<file path="config.mk">
export PLATFORM = asap7
export DESIGN_NAME = alu_exec_unit
export DESIGN_NICKNAME = d
export VERILOG_FILES = /design/src/rtl/alu_exec_unit.sv
export SDC_FILE = /design/constraint.sdc
export NUM_CORES = 1
export LEC_CHECK = 0
export BUFFER_PORTS_ARGS = -buffer_cell BUFx4_ASAP7_75t_R
export CORE_UTILIZATION = 63
export CORNER = TC
export CTS_CLUSTER_SIZE = 12
export DETAILED_ROUTE_END_ITERATION = 6
export PLACE_DENSITY_LB_ADDON = 0.25
export SKIP_LAST_GASP = 1
export SLEW_MARGIN = 20
export SYNTH_ARGS = -nofsm -noshare
export SYNTH_HDL_FRONTEND = slang
export SYNTH_SLANG_ARGS = --single-unit
</file>
<file path="constraint.sdc">
# times in ps, capacitances in fF
create_clock -name clk -period 535 [get_ports clk]
set_input_delay 0 -clock clk [delete_from_list [all_inputs] [get_ports clk]]
set_output_delay 0 -clock clk [all_outputs]
set_load 2 [all_outputs]
</file>
<file path="src/rtl/alu_exec_unit.sv">
// alu_exec_unit: single-cycle logic/arithmetic ops plus iterative
// (one bit per cycle) 32x32 multiply and, optionally, divide.
// Optional feature macro: ALU_DIV_EN -- when defined, hardware divide
// (DIVU 1101 / DIV 1111) is built; otherwise those codes report ill.
// Signed multiply/divide run on magnitudes; the sign is applied in FIXUP.
module alu_exec_unit (
   input  logic        clk,
   input  logic        rst,
   input  logic        start,
   input  logic [3:0]  ctrl,
   input  logic [31:0] a,
   input  logic [31:0] b,
   output logic [31:0] lo,
   output logic [31:0] hi,
   output logic        zero,
   output logic        ovf,
   output logic        dz,
   output logic        ill,
   output logic        busy,
   output logic        done
);

   typedef enum logic [1:0] {IDLE, ITER, FIXUP, DONE} state_t;

   state_t      r_state;
   state_t      w_state_next;

   logic [31:0] r_lo;
   logic [31:0] r_hi;
   logic        r_ovf;
   logic        r_dz;
   logic        r_ill;
   logic [63:0] r_acc;       // mul: partial product; div: {remainder, quotient}
   logic [31:0] r_mb;        // mul: multiplicand magnitude; div: divisor magnitude
   logic [4:0]  r_cnt;
   logic        r_neg_res;   // product/quotient must be negated in FIXUP
`ifdef ALU_DIV_EN
   logic        r_op_div;
   logic        r_neg_a;     // remainder takes the sign of the dividend
   logic        r_b_zero;
`endif

   // single-cycle datapath
   logic [31:0] w_sum;
   logic [31:0] w_diff;
   logic        w_slt;
   logic        w_sltu;
   logic [31:0] w_sc_lo;
   logic        w_sc_ovf;
   logic        w_sc_ill;

   // multi-cycle decode and datapath
   logic        w_is_mul;
   logic        w_is_div;
   logic        w_multi;
   logic        w_signed;
   logic [31:0] w_abs_a;
   logic [31:0] w_abs_b;
   logic [32:0] w_mul_sum;
   logic [63:0] w_mul_next;
   logic [63:0] w_prod_fix;
   logic [63:0] w_iter_next;
   logic [31:0] w_fix_lo;
   logic [31:0] w_fix_hi;
   logic        w_fix_dz;

   assign w_sum  = a + b;
   assign w_diff = a - b;
   assign w_slt  = $signed(a) < $signed(b);
   assign w_sltu = a < b;

   assign w_is_mul = (ctrl == 4'b1100) || (ctrl == 4'b1110);
`ifdef ALU_DIV_EN
   assign w_is_div = (ctrl == 4'b1101) || (ctrl == 4'b1111);
`else
   assign w_is_div = 1'b0;
`endif
   assign w_multi  = w_is_mul || w_is_div;
   assign w_signed = ctrl[1];   // 1110/1111 are the signed mul/div codes

   assign w_abs_a = (w_signed && a[31]) ? (32'd0 - a) : a;
   assign w_abs_b = (w_signed && b[31]) ? (32'd0 - b) : b;

   // shift-add multiply step: add multiplicand when the low multiplier bit is set
   assign w_mul_sum  = {1'b0, r_acc[63:32]} + (r_acc[0] ? {1'b0, r_mb} : 33'd0);
   assign w_mul_next = {w_mul_sum, r_acc[31:1]};
   assign w_prod_fix = r_neg_res ? (64'd0 - r_acc) : r_acc;

`ifdef ALU_DIV_EN
   // restoring divide step: shift in next dividend bit, subtract divisor if it fits
   logic [32:0] w_div_shift;
   logic [32:0] w_div_diff;
   logic [63:0] w_div_next;
   assign w_div_shift = r_acc[63:31];
   assign w_div_diff  = w_div_shift - {1'b0, r_mb};
   assign w_div_next  = w_div_diff[32] ? {w_div_shift[31:0], r_acc[30:0], 1'b0}
                                       : {w_div_diff[31:0],  r_acc[30:0], 1'b1};
`endif

   // single-cycle result and flag decode
   always_comb begin
      w_sc_lo  = 32'd0;
      w_sc_ovf = 1'b0;
      w_sc_ill = 1'b0;
      case (ctrl)
         4'b0000: w_sc_lo = a & b;
         4'b0001: w_sc_lo = a | b;
         4'b0010: w_sc_lo = w_sum;
         4'b0011: w_sc_lo = w_diff;
         4'b0100: w_sc_lo = {31'd0, w_slt};
         4'b0101: w_sc_lo = {31'd0, w_sltu};
         4'b0111: w_sc_lo = ~(a | b);
         4'b1010: begin
            w_sc_lo  = w_sum;
            w_sc_ovf = (a[31] == b[31]) && (w_sum[31] != a[31]);
         end
         4'b1011: begin
            w_sc_lo  = w_diff;
            w_sc_ovf = (a[31] != b[31]) && (w_diff[31] != a[31]);
         end
         default: w_sc_ill = 1'b1;  // multi-cycle codes never take this path
      endcase
   end

   // select iteration step and final sign/divide-by-zero fixup
   always_comb begin
      w_iter_next = w_mul_next;
      w_fix_lo    = w_prod_fix[31:0];
      w_fix_hi    = w_prod_fix[63:32];
      w_fix_dz    = 1'b0;
`ifdef ALU_DIV_EN
      if (r_op_div) begin
         w_iter_next = w_div_next;
         w_fix_lo    = r_b_zero  ? 32'hFFFF_FFFF
                     : (r_neg_res ? (32'd0 - r_acc[31:0]) : r_acc[31:0]);
         w_fix_hi    = r_neg_a ? (32'd0 - r_acc[63:32]) : r_acc[63:32];
         w_fix_dz    = r_b_zero;
      end
`endif
   end

   // FSM state register
   always_ff @(posedge clk or posedge rst) begin
      if (rst) r_state <= IDLE;
      else     r_state <= w_state_next;
   end

   // FSM next-state and status outputs
   always_comb begin
      w_state_next = r_state;
      busy         = (r_state != IDLE);
      done         = (r_state == DONE);
      case (r_state)
         IDLE:    if (start) w_state_next = w_multi ? ITER : DONE;
         ITER:    if (r_cnt == 5'd31) w_state_next = FIXUP;
         FIXUP:   w_state_next = DONE;
         DONE:    w_state_next = IDLE;
         default: w_state_next = IDLE;
      endcase
   end

   // datapath: capture operands on start, iterate, then write results
   always_ff @(posedge clk or posedge rst) begin
      if (rst) begin
         r_lo      <= 32'd0;
         r_hi      <= 32'd0;
         r_ovf     <= 1'b0;
         r_dz      <= 1'b0;
         r_ill     <= 1'b0;
         r_acc     <= 64'd0;
         r_mb      <= 32'd0;
         r_cnt     <= 5'd0;
         r_neg_res <= 1'b0;
`ifdef ALU_DIV_EN
         r_op_div  <= 1'b0;
         r_neg_a   <= 1'b0;
         r_b_zero  <= 1'b0;
`endif
      end else begin
         case (r_state)
            IDLE: begin
               if (start) begin
                  r_ovf <= 1'b0;
                  r_dz  <= 1'b0;
                  r_ill <= 1'b0;
                  if (w_multi) begin
                     r_cnt     <= 5'd0;
                     r_neg_res <= w_signed && (a[31] ^ b[31]);
                     if (w_is_div) begin
                        r_acc <= {32'd0, w_abs_a};
                        r_mb  <= w_abs_b;
                     end else begin
                        r_acc <= {32'd0, w_abs_b};
                        r_mb  <= w_abs_a;
                     end
`ifdef ALU_DIV_EN
                     r_op_div <= w_is_div;
                     r_neg_a  <= w_signed && a[31];
                     r_b_zero <= (b == 32'd0);
`endif
                  end else begin
                     r_lo  <= w_sc_lo;
                     r_hi  <= 32'd0;
                     r_ovf <= w_sc_ovf;
                     r_ill <= w_sc_ill;
                  end
               end
            end
            ITER: begin
               r_acc <= w_iter_next;
               r_cnt <= r_cnt + 5'd1;
            end
            FIXUP: begin
               r_lo <= w_fix_lo;
               r_hi <= w_fix_hi;
               r_dz <= w_fix_dz;
            end
            default: ;
         endcase
      end
   end

   assign lo   = r_lo;
   assign hi   = r_hi;
   assign zero = (r_lo == 32'd0);
   assign ovf  = r_ovf;
   assign dz   = r_dz;
   assign ill  = r_ill;

endmodule
</file>
<file path="asap7_excerpts/config.mk">
# Some lines of asap7/config.mk
# A value set with ?= is a default, which the design's own settings replace.
export DONT_USE_CELLS          = *x1p*_ASAP7* *xp*_ASAP7*
export DONT_USE_CELLS          += SDF* ICG*
export MIN_ROUTING_LAYER       ?= M2
export MIN_CLK_ROUTING_LAYER   ?= M4
export MAX_ROUTING_LAYER       ?= M7
</file>
<file path="asap7_excerpts/tech.lef">
# Some lines of asap7/lef/asap7_tech_1x_201209.lef
LAYER M2
  TYPE ROUTING ;
  DIRECTION HORIZONTAL ;
  WIDTH 0.018 ;
  PITCH 0.045 0.036 ;
END M2
LAYER M3
  TYPE ROUTING ;
  DIRECTION VERTICAL ;
  PITCH 0.036 ;
  WIDTH 0.018 ;
END M3
LAYER M4
  TYPE ROUTING ;
  DIRECTION HORIZONTAL ;
  PITCH 0.048 ;
  WIDTH 0.024 ;
END M4
LAYER M5
  TYPE ROUTING ;
  DIRECTION VERTICAL ;
  PITCH 0.048 ;
  WIDTH 0.024 ;
END M5
LAYER M6
  TYPE ROUTING ;
  DIRECTION HORIZONTAL ;
  PITCH 0.064 ;
  WIDTH 0.032 ;
END M6
LAYER M7
  TYPE ROUTING ;
  DIRECTION VERTICAL ;
  PITCH 0.064 ;
  WIDTH 0.032 ;
  TYPE ROUTING ;
  DIRECTION VERTICAL ;
END M7
# Some lines of asap7/lef/asap7sc7p5t_28_R_1x_220121a.lef
SITE asap7sc7p5t
  CLASS CORE ;
  SIZE 0.054 BY 0.270 ;
END asap7sc7p5t
</file>
<file path="asap7_excerpts/setRC.tcl">
# Some lines of asap7/setRC.tcl
# kohm/um and fF/um, for estimates until the routed wires are extracted.
set_layer_rc -layer M2 -resistance 4.62311E-02 -capacitance 1.84542E-01
set_layer_rc -layer M3 -resistance 3.63251E-02 -capacitance 1.53955E-01
set_layer_rc -layer M4 -resistance 2.03083E-02 -capacitance 1.89434E-01
set_layer_rc -layer M5 -resistance 1.93005E-02 -capacitance 1.71593E-01
set_layer_rc -layer M6 -resistance 1.18619E-02 -capacitance 1.76146E-01
set_layer_rc -layer M7 -resistance 1.25311E-02 -capacitance 1.47030E-01
set_wire_rc -signal -resistance 3.23151E-02 -capacitance 1.73323E-01
set_wire_rc -clock -resistance 5.13971E-02 -capacitance 1.44549E-01
</file>
<file path="asap7_excerpts/cells.lib">
/* An excerpt, not the whole library; the values are those that the flow read. Cells: for some kinds
   of gate, the type with the most total area after synthesis of run 1. It also covers part of the
   worst setup path after layout of run 1. Delay tables are given for some arcs of that path, cut to
   the rows and columns near its slews and loads. Where several tables fit an arc's edges, the
   slowest sets its delay; tables that set no delay on this path are left out. The other tables are
   samples, cut to their first index points. Units and nominal conditions, the same in each file,
   are given once. Other cells, attributes and tables are omitted. */
/* asap7/lib/NLDM/asap7sc7p5t_AO_RVT_TT_nldm_211120.lib.gz */
library (asap7sc7p5t_AO_RVT_TT_nldm_211120) {
  delay_model : table_lookup;
  capacitive_load_unit (1,ff);
  leakage_power_unit : "1pW";
  time_unit : "1ps";
  voltage_unit : "1V";
  nom_temperature : 25;
  nom_voltage : 0.7;
  operating_conditions (PVT_0P7V_25C) {
    process : 1;
    temperature : 25;
    voltage : 0.7;
  }
  lu_table_template (delay_template_7x7_x1) {
    variable_1 : input_net_transition;
    variable_2 : total_output_net_capacitance;
  }
  cell (AO21x1_ASAP7_75t_R) {
    area : 0.08748;
    leakage_power () {
      value : 121.333;
    }
    pin (Y) {
      direction : output;
      function : "(A1 * A2) + (B)";
    }
    pin (A1) {
      direction : input;
      capacitance : 0.556025;
    }
    pin (A2) {
      direction : input;
      capacitance : 0.57002;
    }
    pin (B) {
      direction : input;
      capacitance : 0.570737;
    }
  }
  cell (AO32x1_ASAP7_75t_R) {
    area : 0.11664;
    pin (Y) {
      direction : output;
      function : "(A1 * A2 * A3) + (B1 * B2)";
      timing () {
        related_pin : "A2";
        timing_sense : positive_unate;
        timing_type : combinational;
        when : "(A1 * A3 * B1 * !B2)";
        cell_rise (delay_template_7x7_x1) {
          index_1 ("10, 20");
          index_2 ("0.72, 1.44");
          values ( \
            "23.7815, 27.5423", \
            "26.1772, 29.9335" \
          );
        }
      }
    }
    pin (A1) {
      direction : input;
      capacitance : 0.502399;
    }
    pin (A2) {
      direction : input;
      capacitance : 0.416872;
    }
    pin (A3) {
      direction : input;
      capacitance : 0.465327;
    }
    pin (B1) {
      direction : input;
      capacitance : 0.443051;
    }
    pin (B2) {
      direction : input;
      capacitance : 0.401133;
    }
  }
}
/* asap7/lib/NLDM/asap7sc7p5t_INVBUF_RVT_TT_nldm_220122.lib.gz */
library (asap7sc7p5t_INVBUF_RVT_TT_nldm_211120) {
  cell (BUFx2_ASAP7_75t_R) {
    area : 0.0729;
    leakage_power () {
      value : 136.426;
    }
    pin (Y) {
      direction : output;
      function : "A";
    }
    pin (A) {
      direction : input;
      capacitance : 0.534279;
    }
  }
}
/* asap7/lib/NLDM/asap7sc7p5t_SEQ_RVT_TT_nldm_220123.lib */
library (asap7sc7p5t_SEQ_RVT_TT_nldm_220123) {
  lu_table_template (delay_template_7x7) {
    variable_1 : input_net_transition;
    variable_2 : total_output_net_capacitance;
  }
  power_lut_template (passive_power_template_7x1) {
    variable_1 : input_transition_time;
  }
  cell (DFFASRHQNx1_ASAP7_75t_R) {
    area : 0.37908;
    leakage_power () {
      value : 288.555;
    }
    pin (QN) {
      direction : output;
      function : "IQN";
      timing () {
        related_pin : "CLK";
        timing_sense : non_unate;
        timing_type : rising_edge;
        cell_rise (delay_template_7x7) {
          index_1 ("10, 20");
          index_2 ("1.44, 2.88, 5.76, 11.52");
          values ( \
            "58.1956, 66.7304, 80.8384, 105.117", \
            "61.5683, 70.0939, 84.197, 108.496" \
          );
        }
      }
    }
    pin (CLK) {
      direction : input;
      capacitance : 0.462899;
      internal_power () {
        when : "(!D * !RESETN * !SETN * !QN)";
        rise_power (passive_power_template_7x1) {
          index_1 ("5, 10, 20");
          values ( \
            "0.267014, 0.264108, 0.259228" \
          );
        }
      }
    }
    pin (D) {
      direction : input;
      capacitance : 0.561679;
    }
    pin (RESETN) {
      direction : input;
      capacitance : 0.73979;
    }
    pin (SETN) {
      direction : input;
      capacitance : 1.07945;
    }
    ff (IQN,IQNN) {
      clear : "!SETN";
      clocked_on : "CLK";
      next_state : "!D";
      preset : "!RESETN";
    }
  }
}
/* asap7/lib/NLDM/asap7sc7p5t_SIMPLE_RVT_TT_nldm_211120.lib.gz */
library (asap7sc7p5t_SIMPLE_RVT_TT_nldm_211120) {
  lu_table_template (delay_template_7x7_x1) {
    variable_1 : input_net_transition;
    variable_2 : total_output_net_capacitance;
  }
  cell (AND2x2_ASAP7_75t_R) {
    area : 0.08748;
    leakage_power () {
      value : 149.786;
    }
    pin (Y) {
      direction : output;
      function : "(A * B)";
    }
    pin (A) {
      direction : input;
      capacitance : 0.483326;
    }
    pin (B) {
      direction : input;
      capacitance : 0.526322;
    }
  }
  cell (AND4x1_ASAP7_75t_R) {
    area : 0.10206;
    pin (Y) {
      direction : output;
      function : "(A * B * C * D)";
      timing () {
        related_pin : "A";
        timing_sense : positive_unate;
        timing_type : combinational;
        cell_rise (delay_template_7x7_x1) {
          index_1 ("40, 80");
          index_2 ("2.88, 5.76");
          values ( \
            "46.5247, 58.8428", \
            "53.8977, 66.5194" \
          );
        }
      }
    }
    pin (A) {
      direction : input;
      capacitance : 0.59462;
    }
    pin (B) {
      direction : input;
      capacitance : 0.552521;
    }
    pin (C) {
      direction : input;
      capacitance : 0.549304;
    }
    pin (D) {
      direction : input;
      capacitance : 0.567779;
    }
  }
  cell (AND5x1_ASAP7_75t_R) {
    area : 0.11664;
    pin (Y) {
      direction : output;
      function : "(A * B * C * D * E)";
      timing () {
        related_pin : "C";
        timing_sense : positive_unate;
        timing_type : combinational;
        cell_rise (delay_template_7x7_x1) {
          index_1 ("20, 40");
          index_2 ("5.76, 11.52");
          values ( \
            "62.0912, 85.6268", \
            "65.6967, 89.2544" \
          );
        }
      }
      timing () {
        related_pin : "E";
        timing_sense : positive_unate;
        timing_type : combinational;
        cell_rise (delay_template_7x7_x1) {
          index_1 ("20, 40, 80, 160");
          index_2 ("5.76, 11.52, 23.04");
          values ( \
            "63.2084, 86.7433, 132.407", \
            "65.7611, 89.3145, 134.986", \
            "69.8445, 93.4479, 139.169", \
            "75.2529, 99.0913, 145.077" \
          );
        }
      }
    }
    pin (A) {
      direction : input;
      capacitance : 0.515454;
    }
    pin (B) {
      direction : input;
      capacitance : 0.467662;
    }
    pin (C) {
      direction : input;
      capacitance : 0.466734;
    }
    pin (D) {
      direction : input;
      capacitance : 0.468173;
    }
    pin (E) {
      direction : input;
      capacitance : 0.505024;
    }
  }
  cell (OR3x1_ASAP7_75t_R) {
    area : 0.08748;
    pin (Y) {
      direction : output;
      function : "(A) + (B) + (C)";
      timing () {
        related_pin : "C";
        timing_sense : positive_unate;
        timing_type : combinational;
        cell_rise (delay_template_7x7_x1) {
          index_1 ("20, 40");
          index_2 ("0.72, 1.44");
          values ( \
            "19.1532, 22.2542", \
            "23.645, 26.787" \
          );
        }
      }
    }
    pin (A) {
      direction : input;
      capacitance : 0.591509;
    }
    pin (B) {
      direction : input;
      capacitance : 0.553062;
    }
    pin (C) {
      direction : input;
      capacitance : 0.553348;
    }
  }
  cell (XNOR2x2_ASAP7_75t_R) {
    area : 0.16038;
    leakage_power () {
      value : 236.537;
    }
    pin (Y) {
      direction : output;
      function : "(A * B) + (!A * !B)";
    }
    pin (A) {
      direction : input;
      capacitance : 0.972655;
    }
    pin (B) {
      direction : input;
      capacitance : 0.940348;
    }
  }
}
</file>
# == Cells and area after synthesis of run 1, for the excerpt's cell types ==
# synth_cell_usage
cell,count,area_um2
DFFASRHQNx1,170,64.444
XNOR2x2,183,29.350
AO21x1,216,18.896
BUFx2,217,15.819
AND2x2,174,15.222
OR3x1,106,9.273
AO32x1,70,8.165
AND4x1,63,6.430
AND5x1,26,3.033
types not in the excerpt (35),1223,130.024
all cells,2448,300.654

# == Worst setup path after layout of run 1, arc by arc ==
# Loads are pin plus wire capacitance. Wire resistance can move a delay away from a plain table lookup.
# layout_path_start
path_type,register -> register
launch_clock_arrival_ps,79.5
# layout_arcs
cell,arc,edge_in_out,wire_delay_in_ps,input_slew_ps,fanout,load_cap_fF,arc_delay_ps
DFFASRHQNx1,CLK -> QN,rise -> rise,0.0,14.0,6,5.04,78.5
AND4x1,B -> Y,rise -> rise,0.3,59.3,4,2.66,48.8
AND3x1,B -> Y,rise -> rise,0.3,32.5,7,5.97,51.2
AND4x1,C -> Y,rise -> rise,1.3,59.5,3,2.59,47.5
AND5x1,C -> Y,rise -> rise,0.4,32.0,5,4.59,59.2
AND4x1,A -> Y,rise -> rise,0.7,51.1,3,2.95,48.8
AND5x1,E -> Y,rise -> rise,0.3,34.7,4,3.53,55.9
AND5x1,E -> Y,rise -> rise,0.2,41.9,2,1.70,49.3
OR3x1,C -> Y,rise -> rise,0.1,26.1,1,0.72,20.5
AO32x1,A2 -> Y,rise -> rise,0.1,12.0,1,0.83,24.8
# layout_path_end
arrival_time_ps,567.8
required_ps,595.7
path_slack_ps,27.9

==> results of run 1 <==
[cell usage in the layout (no fill, tap or decap), types with 10 or more instances in the layout]
cell	n
BUFx3_ASAP7_75t_R	33
OA222x2_ASAP7_75t_R	31
OR2x2_ASAP7_75t_R	64
AOI21x1_ASAP7_75t_R	48
AO31x2_ASAP7_75t_R	11
OA211x2_ASAP7_75t_R	61
MAJx2_ASAP7_75t_R	56
OA21x2_ASAP7_75t_R	109
XOR2x2_ASAP7_75t_R	58
NAND2x1_ASAP7_75t_R	88
AOI22x1_ASAP7_75t_R	14
TIEHIx1_ASAP7_75t_R	170
AOI211x1_ASAP7_75t_R	26
AO32x1_ASAP7_75t_R	70
AND5x1_ASAP7_75t_R	26
NOR2x1_ASAP7_75t_R	85
OR3x1_ASAP7_75t_R	106
BUFx4_ASAP7_75t_R	139
OAI21x1_ASAP7_75t_R	63
OAI22x1_ASAP7_75t_R	19
AND3x1_ASAP7_75t_R	96
DFFASRHQNx1_ASAP7_75t_R	170
BUFx16f_ASAP7_75t_R	16
OR5x1_ASAP7_75t_R	15
INVx1_ASAP7_75t_R	213
OA31x2_ASAP7_75t_R	12
BUFx2_ASAP7_75t_R	93
OR4x1_ASAP7_75t_R	38
XNOR2x2_ASAP7_75t_R	183
AO21x1_ASAP7_75t_R	216
AO22x1_ASAP7_75t_R	10
AND2x2_ASAP7_75t_R	174
AND4x1_ASAP7_75t_R	63
AO221x1_ASAP7_75t_R	47
[power by group through the flow]
stage	combinational, mW	clock (mW)	sequential [mW]
2_1_floorplan	1.68	0	0.678
3_3_place_gp	1.82	0	0.809
3_5_place_dp	1.84	0	0.814
4_1_cts	1.86	0.425	0.807
5_1_grt	1.95	0.436	0.824
6_report	1.89	0.426	0.817
[final timing paths]
kind	start	end	slack, ps
worst max-delay path	r_acc[6]$_DFFE_PP0P_	hi[25]$_DFFE_PP0P_	28
worst min-delay path	b[21]	r_acc[21]$_DFFE_PP0P_	2
worst max register to register	r_acc[6]$_DFFE_PP0P_	hi[25]$_DFFE_PP0P_	28
worst min register to register	hi[28]$_DFFE_PP0P_	hi[28]$_DFFE_PP0P_	61
max in group asynchronous	rst	lo[27]$_DFFE_PP0P_	403
min in group asynchronous	rst	r_acc[15]$_DFFE_PP0P_	9
[synthesized netlist by cell type (all sizes together), types with 47 or more instances]
| library cell | count | area, sq um |
|---|---|---|
| BUF | 221 | 16.2 |
| AO21 | 216 | 18.9 |
| INV | 214 | 9.36 |
| XNOR2 | 185 | 29.7 |
| AND2 | 174 | 15.2 |
| DFFASRHQN | 170 | 64.4 |
| OA21 | 109 | 11.1 |
| OR3 | 106 | 9.27 |
| AND3 | 96 | 8.40 |
| NAND2 | 88 | 7.70 |
| NOR2 | 85 | 7.44 |
| AO32 | 70 | 8.16 |
| OR2 | 64 | 5.60 |
| AND4 | 63 | 6.43 |
| OAI21 | 63 | 7.35 |
| OA211 | 61 | 7.12 |
| XOR2 | 58 | 9.30 |
| MAJ | 56 | 7.35 |
| AOI21 | 48 | 5.60 |
| AO221 | 47 | 6.85 |
[through the flow]
| step | power (mW) | hold WS [ps] | instance area, sq um | worst slack (ps) |
|---|---|---|---|---|
| floorplan | 2.35 | 19.5 | 308 | 62.4 |
| global placement | 2.63 | 34.9 | 314 | 50.4 |
| detailed placement | 2.66 | 34.3 | 314 | 39.2 |
| CTS | 3.09 | 0.0405 | 328 | 37.9 |
| global route | 3.21 | 0.731 | 328 | 18.6 |
| finish | 3.13 | 2.20 | 328 | 27.9 |
[kinds of logic (layout without fill, tap and decap cells)]
group           after synthesis  count (layout)  synth area share, %
simple gates                768             768                 23.5
buf+inv                     435             513                 8.49
compound gates              772             772                 30.9
fa+ha+maj                    58              58                 2.58
xor+xnor                    243             243                 13.0
other cells                   2             171               0.0291
flops                       170             170                 21.4
[per-layer routing]
| layer | share of wire, % | vias up | global-route usage [%] |
|---|---|---|---|
| M7 | 0.012 | - | 0 |
| M6 | 0.070 | 2 | 0 |
| M5 | 3.3 | 10 | 3.53 |
| M4 | 17 | 223 | 5.52 |
| M3 | 50 | 2599 | 37.5 |
| M2 | 30 | 14100 | 39.3 |
| M1 | - | 9116 | - |
[registers in the layout, summed over array words and instances, names as in the netlist]
register   flops
ovf            1
lo            32
r_acc         64
r_mb          32
ill            1
r_cnt          5
hi            32
r_neg_res      1
r_state        2
[layout make-up]
type,instances,area [sq um],area share [%]
Clock buffer,22,6.17,1.88
Clock inverter,10,0.991,0.302
Inverter,214,9.40,2.87
Multi-Input combinational cell,1841,211,64.2
Sequential cell,170,64.4,19.6
Tap cell,160,4.67,1.42
Tie cell,171,7.48,2.28
Timing Repair Buffer,267,24.2,7.38
[critical path, stage by stage (launching register included)]
cell	delay, ps
DFFASRHQNx1_ASAP7_75t_R	78
AND4x1_ASAP7_75t_R	49
AND3x1_ASAP7_75t_R	51
AND4x1_ASAP7_75t_R	48
AND5x1_ASAP7_75t_R	59
AND4x1_ASAP7_75t_R	49
AND5x1_ASAP7_75t_R	56
AND5x1_ASAP7_75t_R	49
OR3x1_ASAP7_75t_R	21
AO32x1_ASAP7_75t_R	25
[what timing repair did]
item                                    in CTS  in global routing
hold endpoints to repair                   109                  0
hold buffers                                92                  0
resized for setup                            0                  0
endpoints found under the setup margin       0                  0
==> run summary, run 1 <==
Of all flip-flops after synthesis, the portion carrying an async set or reset was 100%. The area overhead of the layout relative to synthesis is 9.08%. Setup repair after global routing left no endpoint under its margin. The end-of-flow core utilization came out at 69.6%. The sort of element at the end of the critical path was a register. Cells with a size suffix above 1 make up 40.3% of the layout. The floorplan has 80 rows. Combinational cells account for 60.3% of the total power. The number of hold violations in the final report is 0. Total negative slack for setup checks: 0 ps.

The sequential area share after synthesis came out at 21.4%. At the pin with the least slew margin, the transition time is 224 ps. After detailed routing, the number of vias per cell comes to 9.11. Input and output buffers added on the ports amount to 139.

Setup violations remaining at the end of the flow were counted as 0. The number of levels in the clock H-tree is 4. The worst setup path is of the register to register kind. After synthesis the netlist holds a flip-flop and latch count of 170. TritonCTS created 17 clock buffers.

Number of global-route vias before repair: 22,200. The number of antenna diodes was 0. The net load switching power was 1.35 mW. In the detailed route, the total length drawn on M3 is 4280 um.

The iteration count of the initial detailed-routing pass was 5. For this design the top-level I/O count stands at 141. The tools report the wire length on M2 as 2550 um.

The net switching share of the total power is 43.2%, and the remaining antenna violation count is 0. After synthesis the cells add up to 301 sq um. Sequential cells account for 26.1% of the total power. The logs give 569 sq um for the die outline area and 0 for the post-CTS setup buffer count.

The routed layout has 26,000 vias. Global routing finished with a remaining overflow of 0. The prevailing post-synth register cell was DFFASRHQNx1_ASAP7_75t_R.

After detailed placement, the design holds a cell count of 2,731. The tools report the clock latency at the later pin of the worst-skew pair as 84 ps. The number of cells on the worst reg-to-reg path is 9. Detailed placement ended at an HPWL of 6640 um.

The worst hold path depth is 5. The final number of max-transition violations was 0. The critical path launch point type was a register. The placer congestion estimate was 0.660. TritonCTS built the clock tree. The run finished with clean final reports. Max-cap violations in this run came to 0. Measured along the y axis, the die boundary spans 23.8 um. The layout has 2,494 filler cells.

Clock tree synthesis found a total of 170 sinks. The die width works out to 23.8 um. The routed design has 8570 um of wire. The core region is 471 sq um. On the final layout, the worst clock skew is 10.4 ps. Post-synthesis cell count: 2,448. The tools report the required arrival time at the worst endpoint as 596 ps. For the worst-case vdd ir drop, the log shows 9.18 mV. The analysis attributes to cell leakage a power of 250 nW. No sink is reached through more buffers than the 2 on the longest clock path.

The biggest fanout along the worst timing path works out to 7. The first global-routing pass estimated 12,500 um of wire. Excluding fillers, the count of instances in the completed layout stands at 2,855. For the worst setup path, the data arrival time is 568 ps.

The run gives 44 as the number of library cell types mapped by synthesis. The internal power of the cells totals 1.78 mW. In the routed design, unresolved DRC markers number 0. Entering global routing, the biggest net connects 93 pins. The final-stage net count is 2,755, and the initial detailed-routing violation count is 798.

The post-synthesis area per instance works out to 0.123 sq um. After clock tree synthesis, the clock-pin slew on the worst setup and hold paths is 14 ps. The M4 layer wire length in the routed design came out at 1450 um.

The portion of total power attributed to the clock network was 13.6%; the minimum clock period after layout was 507 ps. The tightest slew margin relative to the limit came out at 30.0%. Static timing analysis puts the maximum clock frequency at 1.97 GHz. The total routing resource utilization after global routing is 17.7%, and the total number of yosys warnings is 1. The average wire per cell in the routed design was 3.00 um; the final cycle utilization of the critical path was 94.8%.

For this configuration, the core starts out at a cell density of 63.8%. The tree is rooted in a BUFx8_ASAP7_75t_R. Class of the tightest hold or removal check: input port to register. The cell area power density was 9540 nW/um^2.
No activity file was read; power rests on OpenSTA's default activity.
==> run 2, diff against run 1 <==
--- a/config.mk
+++ b/config.mk
@@ -10,6 +10,8 @@
 export CORNER = TC
 export CTS_CLUSTER_SIZE = 12
 export DETAILED_ROUTE_END_ITERATION = 6
+export GPL_TIMING_DRIVEN = 0
+export HOLD_SLACK_MARGIN = 10.0
 export PLACE_DENSITY_LB_ADDON = 0.25
 export SKIP_LAST_GASP = 1
 export SLEW_MARGIN = 20
==> run 2 against run 1 <==
- routed wire length up 10%
- largest power group unchanged
- combinational power up 13%
- sequential cell count unchanged
- first-iteration DRC count up 4.5%
==> run summary, run 2 (synthesis results as in run 1) <==
The die boundary height is 23.8 um (unchanged). The largest net degree at the start of global routing was 50 (-46%). More flip-flops sit in one register than any other, and that register is r_acc. For the required arrival time at the worst endpoint, the log shows 595 ps (about the same). The run gives 23,600 (+6.0%) as the number of global-route vias before repair. The first-pass GRT wire length is 13,600 um (+9.0%).

The share of final-layout standard cells stronger than drive strength 1 works out to 43.5% (+3.3 points). The worst reg2reg path startpoint is r_acc[1]$_DFFE_PP0P_. The number of cells on the worst reg-to-reg path is 9 (unchanged), and the biggest fanout along the worst timing path is 8 (+1). The post-route clock skew was 8.74 ps (-1.68 ps). The die width was 23.8 um (unchanged); the count of unresolved DRC violations after routing was 0 (unchanged). The minimum clock period after layout works out to 533 ps (+25.5 ps). STA classifies the critical path startpoint as a register.

The final cycle utilization of the critical path works out to 99.6% (+4.8 points). Leaving out fill and tap cells, the most frequent cell in the layout is BUFx2_ASAP7_75t_R. The logs give 61.6% (+32 points) for the tightest slew margin relative to the limit and 9430 um (+10%) for the total wirelength of the detailed-routed design. The logs give 84 ps (about the same) for the clock latency at the later pin of the worst-skew pair and 2 ps (-26 ps) for the slack of the worst reg-to-reg path. The iteration count of the initial detailed-routing pass is 4 (-1). The kind of cell adding the most delay to the critical path was simple AND/OR/NAND/NOR gates. The number of flip-flops under the largest register name is 64 (unchanged), and the initial detailed-routing violation count is 834 (+4.5%). The cell depth of the worst setup path was 9 (unchanged). The worst flop-to-flop path endpoint is hi[25]$_DFFE_PP0P_. The slew at the pin closest to its max-slew limit was 123 ps (-101 ps); the floorplan row count was 80 (unchanged).

The tools report the sum of overflow across all layers after global routing as 0 (unchanged). TritonCTS built the clock tree. For the number of clock sinks, the log shows 170 (unchanged). The logs give 0.683 (+3.4%) for the placer congestion estimate and 0 (unchanged) for the final number of max-transition violations.

The post-route worst hold slack is 7.99 ps (+5.79 ps). The sort of element at the end of the critical path was a register. The worst-case vdd ir drop was 8.36 mV (-9.0%); the number of non-filler instances in the completed layout was 3,010 (+5.4%). The I/O pin count is 141 (unchanged), and the cell area power density is 9570 nW/um^2 (+0.34%).

The arrival time reported for the critical path endpoint is 592 ps (+25 ps), and the core box area is 471 sq um (unchanged). Among all stages on the critical path, the largest delay is contributed by DFFASRHQNx1_ASAP7_75t_R. The number of levels in the clock H-tree came out at 4 (unchanged). Leakage power total: 261 nW (+4.7%). The tools report the endpoint of the worst hold-timing path as r_mb[19]$_DFFE_PP0P_. Number of hold violations in the final report: 0 (unchanged).

Class of the tightest hold or removal check: input port to register. Leaving out fill and tap cells, the most frequent cells in the layout are BUFx2_ASAP7_75t_R (314), AO21x1_ASAP7_75t_R (216), INVx1_ASAP7_75t_R (213). The initial core utilization came out at 63.8% (unchanged). The cell that appears most often on the critical path is AND5x1_ASAP7_75t_R.

The final number of setup-violating endpoints was 0 (unchanged). Clock tree root driver cell: BUFx8_ASAP7_75t_R. The via density per instance is 9.15 (+0.39%). The buffering stage count on the worst path with inverters included came out at 0 (unchanged). Clock edge transition at the registers on the reported setup and hold paths: 13 ps (about the same). Setup repair after global routing left no endpoint under its margin.

The max-cap violation count is 0 (unchanged). The number of buffers on the longest clock path is 2 (unchanged), and the count of port buffers added during placement is 106 (-24%). The class of the most critical setup path is register to register. The worst hold path depth works out to 5 (unchanged). The overall via count from detail_route was 27,500 (+5.8%). The logs give 1.88 GHz (-4.8%) for the maximum operating frequency and 17 (unchanged) for the number of clock buffers inserted by TritonCTS. The worst min-delay path startpoint is a[19]. For the final-stage net count, the log shows 2,912 (+5.7%). The half-perimeter wire length of the detailed placement result is 7600 um (+15%), and the die outline area is 569 sq um (unchanged). The area overhead of the layout relative to synthesis works out to 12.7%.

The total negative slack for setup checks was 0 ps (unchanged). The run finished with clean final reports. The critical path goes through AND5x1 -> AND3x2 -> AND4x1 -> AND5x1 -> AND4x1 -> AND5x1 -> AND5x1 -> OR3x1 -> AO32x1. The number of antenna diodes came out at 0 (unchanged).

The pre-CTS setup slack is 15.9 ps (-23.3 ps). The cell count after placement is 2,887 (+5.7%), and the remaining antenna violation count is 0 (unchanged). The number of filler instances in the final layout is 2,510 (+0.64%), and the delay of the slowest cell on the worst path is 76 ps (-2 ps). The average wire per cell in the routed design came out at 3.13 um (+4.4%). The run gives 19.5% (+1.8 points) as the total routing resource utilization after global routing. The tools report the smallest setup slack after layout as 2.36 ps (-25.5 ps).
run 2: cell types whose count changed in the layout (fill, tap and decap cells not counted), sizes merged:
cell,change
BUF,+161
INV,-7
CKINVDC,+1
run 2: worst min-delay path: cells and delay by family:
| family | cells | cell delay (ps) |
|---|---|---|
| compound gates | 2 | 29 |
| buf+inv | 3 | 73 |
run 2: repair_timing:
| item | 4_1_cts | 5_1_grt |
|---|---|---|
| hold endpoints to repair | 114 | 0 |
| setup buffers | 0 | 0 |
| hold buffers | 93 | 0 |
| endpoints found under the setup margin | 0 | 1 |
| resized for setup | 0 | 1 |
run 2: stage by stage:
step | power (mW) | utilization (%) | cell area, sq um
final | 3.24 | 71.9 | 339
after global routing | 3.31 | 71.9 | 339
after CTS | 3.20 | 71.9 | 339
after detailed placement | 2.77 | 69.0 | 325
after global placement | 2.74 | 68.7 | 324
after floorplan | 2.35 | - | 308
run 2: area by class of cell:
class | count | area [sq um] | area share, %
inverters | 214 | 9.40 | 2.78
tie cells | 171 | 7.48 | 2.21
clock buffers | 26 | 6.53 | 1.93
flip-flops and latches | 170 | 64.4 | 19.0
well taps | 160 | 4.67 | 1.38
clock inverters | 4 | 0.569 | 0.168
repair buffers | 203 | 19.0 | 5.61
plain buffers | 221 | 16.2 | 4.77
multi-input cells | 1841 | 211 | 62.2
run 2: where the power goes:
group / internal, mW / leakage, nW / switching [mW]
combinational: 1.02 / 222 / 1.11
clock: 0.256 / 10.5 / 0.158
sequential: 0.562 / 28.5 / 0.142
total: 1.83 / 261 / 1.41
run 2: worst max-delay path by stage:
stage | from | to | slack (ps)
after floorplan | r_acc[1]$_DFFE_PP0P_ | hi[25]$_DFFE_PP0P_ | 62
after global placement | rst | hi[6]$_DFFE_PP0P_ | -96
after detailed placement | r_acc[1]$_DFFE_PP0P_ | hi[25]$_DFFE_PP0P_ | 16
after CTS | r_acc[1]$_DFFE_PP0P_ | hi[25]$_DFFE_PP0P_ | 15
after global routing | r_acc[1]$_DFFE_PP0P_ | hi[25]$_DFFE_PP0P_ | 3
final | r_acc[1]$_DFFE_PP0P_ | hi[25]$_DFFE_PP0P_ | 2
run 2: routing by layer:
metal	GRT usage (%)	routed length (um)	vias up
M2	43.1	2620	14500
M1	-	-	9426
M5	5.71	452	10
M4	7.58	1870	368
M6	0	9	2
M7	0	3	-
M3	39.3	4480	3248
==> run 3, diff against run 2 <==
--- a/config.mk
+++ b/config.mk
@@ -5,7 +5,7 @@
 export SDC_FILE = /design/constraint.sdc
 export NUM_CORES = 1
 export LEC_CHECK = 0
-export BUFFER_PORTS_ARGS = -buffer_cell BUFx4_ASAP7_75t_R
+export BUFFER_PORTS_ARGS = -buffer_cell BUFx2_ASAP7_75t_R
 export CORE_UTILIZATION = 63
 export CORNER = TC
 export CTS_CLUSTER_SIZE = 12
==> run 3 against run 2 <==
- sequential power barely moved
- global-route usage rose by 0.25 points
- non-clock buffer count rose by 9
- setup slack improved by 15 ps
- sequential cell count did not move
- clock skew barely moved
- register-to-register slack improved by 15 ps
- cell count rose by 0.37%
==> run summary, run 3 (synthesis results as in run 1) <==
For the net load switching power, the log shows 1.42 mW (+1.0%). The total design power is 3.21 mW (-0.97%), and the floorplan row count is 80 (unchanged). The signal on the critical path passes through BUFx2 -> BUFx2 -> BUFx2 -> BUFx3 -> OR3x1 -> OR5x1 -> OR5x1 -> BUFx3 -> OR4x1 -> OR4x1 -> OR5x1 -> OR3x1 -> BUFx2 -> AO21x1 -> BUFx2 -> OAI21x1 -> BUFx2. The logs give 0 (unchanged) for the sum of overflow across all layers after global routing and 17 (unchanged) for the number of clock buffers inserted by TritonCTS.

Worst reg2reg path startpoint: r_acc[0]$_DFFE_PP0P_. The tools report the number of global-route vias before repair as 23,900 (+1.3%). Number of cells on the worst reg-to-reg path: 10 (+1). The slack of the worst reg-to-reg path came out at 18 ps (+15 ps).

The logs give 0 (unchanged) for the max-cap violation count and 1.79 mW (-2.5%) for the internal power. The count of unresolved DRC violations after routing was 0 (unchanged); the first-pass GRT wire length was 13,800 um (+1.1%). The required arrival time at the worst endpoint is 591 ps (-4 ps). More flip-flops sit in one register than any other, and that register is r_acc. The part of the power in combinational logic came out at 64.9% (-0.6 points). For the final number of setup-violating endpoints, the log shows 0 (unchanged).

The post-CTS setup buffer count is 0 (unchanged). The class of the tightest hold or removal check was input port to register. The slew at the pin closest to its max-slew limit was 199 ps (+76.4 ps); the number of clock sinks was 170 (unchanged). Overall via count from detail_route: 27,500 (-0.080%).

In this run the worst setup path terminates at r_mb[31]$_DFFE_PP0P_. Cell with the largest stage delay on the worst path: OR5x1_ASAP7_75t_R. Leaving out fill and tap cells, the most frequent cells in the layout are BUFx2_ASAP7_75t_R (425), AO21x1_ASAP7_75t_R (216), INVx1_ASAP7_75t_R (213).

The critical path starts at a[1]. The biggest fanout along the worst timing path is 10 (+2). The core box area is 471 sq um (unchanged). STA classifies the critical path endpoint as a register. The die width is 23.8 um (unchanged), and the die outline area is 569 sq um (unchanged). The cell area power density is 9540 nW/um^2 (-0.37%), and the total negative slack for setup checks is 0 ps (unchanged). The die boundary height was 23.8 um (unchanged); the worst-case vdd ir drop was 7.60 mV (-9.0%).

Total routing resource utilization after global routing: 19.7% (+0.25 points). TritonCTS built the clock tree. The net switching share of the total power came out at 44.3% (+0.86 points). The maximum operating frequency came out at 1.93 GHz (+2.8%).

The tools report the initial detailed-routing violation count as 750 (-10%). For the final number of max-transition violations, the log shows 0 (unchanged). The run finished with clean final reports. The tools report the arrival time reported for the critical path endpoint as 574 ps (-19 ps). The average wire per cell in the routed design was 3.15 um (+0.63%).

The library cell used most frequently in the layout, excluding fill and tap cells, is BUFx2_ASAP7_75t_R. The via density per instance was 9.11 (-0.44%). The worst setup path is launched from an input port. The number of hold violations in the final report was 0 (unchanged); the number of levels in the clock H-tree was 4 (unchanged).

The tools report the tightest slew margin relative to the limit as 37.7% (-24 points). Final-stage net count: 2,921 (+0.31%). For the total wirelength of the detailed-routed design, the log shows 9520 um (+1.0%).

The minimum clock period after layout came out at 518 ps (-14.7 ps). The leakage power total is 256 nW (-2.0%), and the end-of-flow core utilization is 71.5% (-0.44 points). The remaining antenna violation count was 0 (unchanged). The post-route clock skew is 8.72 ps (-0.0215 ps), and the largest net degree at the start of global routing is 49 (-2.0%).

The number of buffers on the longest clock path came out at 2 (unchanged). The tools report the clock latency at the later pin of the worst-skew pair as 84 ps (about the same). Cell seen most often among critical-path stages: BUFx2_ASAP7_75t_R.

Clock tree root driver cell: BUFx8_ASAP7_75t_R. The portion of total power attributed to the clock network was 13.2% (+0.4 points); the final cycle utilization of the critical path was 96.8% (-2.7 points). Clock edge transition at the registers on the reported setup and hold paths: 15 ps (+2 ps). For the placer congestion estimate, the log shows 0.670 (-2.0%). The logs give 4 (unchanged) for the iteration count of the initial detailed-routing pass and 22.0% (+0.3 points) for the share of total power in sequential cells.

For the I/O pin count, the log shows 141 (unchanged). The area growth from synthesis to layout is 12.0%. The number of flip-flops under the largest register name works out to 64 (unchanged). For the number of antenna diodes, the log shows 0 (unchanged).

The worst register-to-register path ends at r_acc[63]$_DFFE_PP0P_. The count of port buffers added during placement was 106 (unchanged); the share of final-layout standard cells stronger than drive strength 1 was 43.8% (+0.22 points). The tools report the half-perimeter wire length of the detailed placement result as 7670 um (+0.84%). The tools report the initial core utilization as 63.8% (unchanged). The worst setup path is of the input port to register kind. The delay of the slowest cell on the worst path is 65 ps (-11 ps).

Setup repair after global routing left no endpoint under its margin.
-- run 3: changes by cell type in the layout (fill, tap and decap cells not counted), sizes merged --
cell     before  now
INV         217  225
BUF         450  454
CKINVDC       1    0
-- run 3: worst min-delay path by stage --
stage,from,end,slack (ps),depth (start not counted)
6_report,a[31],lo[0]$_DFFE_PP0P_,13,5
5_1_grt,a[31],lo[0]$_DFFE_PP0P_,13,5
4_1_cts,a[31],lo[0]$_DFFE_PP0P_,10,5
3_5_place_dp,rst,r_mb[13]$_DFFE_PP0P_,30,3
3_3_place_gp,a[0],r_mb[0]$_DFFE_PP0P_,36,2
2_1_floorplan,start,r_state[0]$_DFFE_PP0P_,19,3
-- run 3: worst max-delay path, delay by kind of cell --
kind	cells	cell delay, ps
simple gates	7	364
buf+inv	8	178
compound gates	2	27
-- run 3: final cells by class --
| type | count | area (sq um) |
|---|---|---|
| tie cells | 171 | 7.48 |
| fillers | 2493 | 134 |
| multi-input cells | 1841 | 211 |
| repair buffers | 212 | 16.8 |
| clock inverters | 11 | 1.05 |
| plain buffers | 221 | 16.2 |
| well taps | 160 | 4.67 |
| inverters | 214 | 9.40 |
| flip-flops and latches | 170 | 64.4 |
| clock buffers | 21 | 6.04 |
-- run 3: power groups by stage --
stage | sequential [mW] | combinational (mW) | clock (mW)
after floorplan | 0.678 | 1.68 | 0
after global placement | 0.705 | 1.99 | 0
after detailed placement | 0.706 | 2.02 | 0
after CTS | 0.700 | 2.05 | 0.421
after global routing | 0.712 | 2.14 | 0.433
final | 0.706 | 2.08 | 0.423
-- run 3: per-layer routing --
metal	track usage (%)	part of all wire [%]	wire, um	up-vias
M1	-	-	-	9447
M2	42.1	28	2620	14600
M3	39.6	47	4500	3094
M4	8.76	20	1890	370
M5	6.13	4.9	465	16
M6	0.142	0.15	14	10
M7	0.427	0.26	25	-
-- run 3: timing repair --
item / in CTS / in global routing
setup endpoints to repair: 0 / 1
gates resized for setup: 0 / 1
hold endpoints to repair: 187 / 0
hold buffers: 102 / 0
-- run 3: per-stage QoR --
step,hold WS (ps),area (sq um),setup slack [ps],std cells
after global placement,35.5,320,-91.4,2883
after detailed placement,29.5,322,16.7,2887
after global routing,13.3,337,10.8,3021
after CTS,10.0,337,14.7,3021
final,13.2,337,17.0,3021
after floorplan,19.5,308,62.4,2617
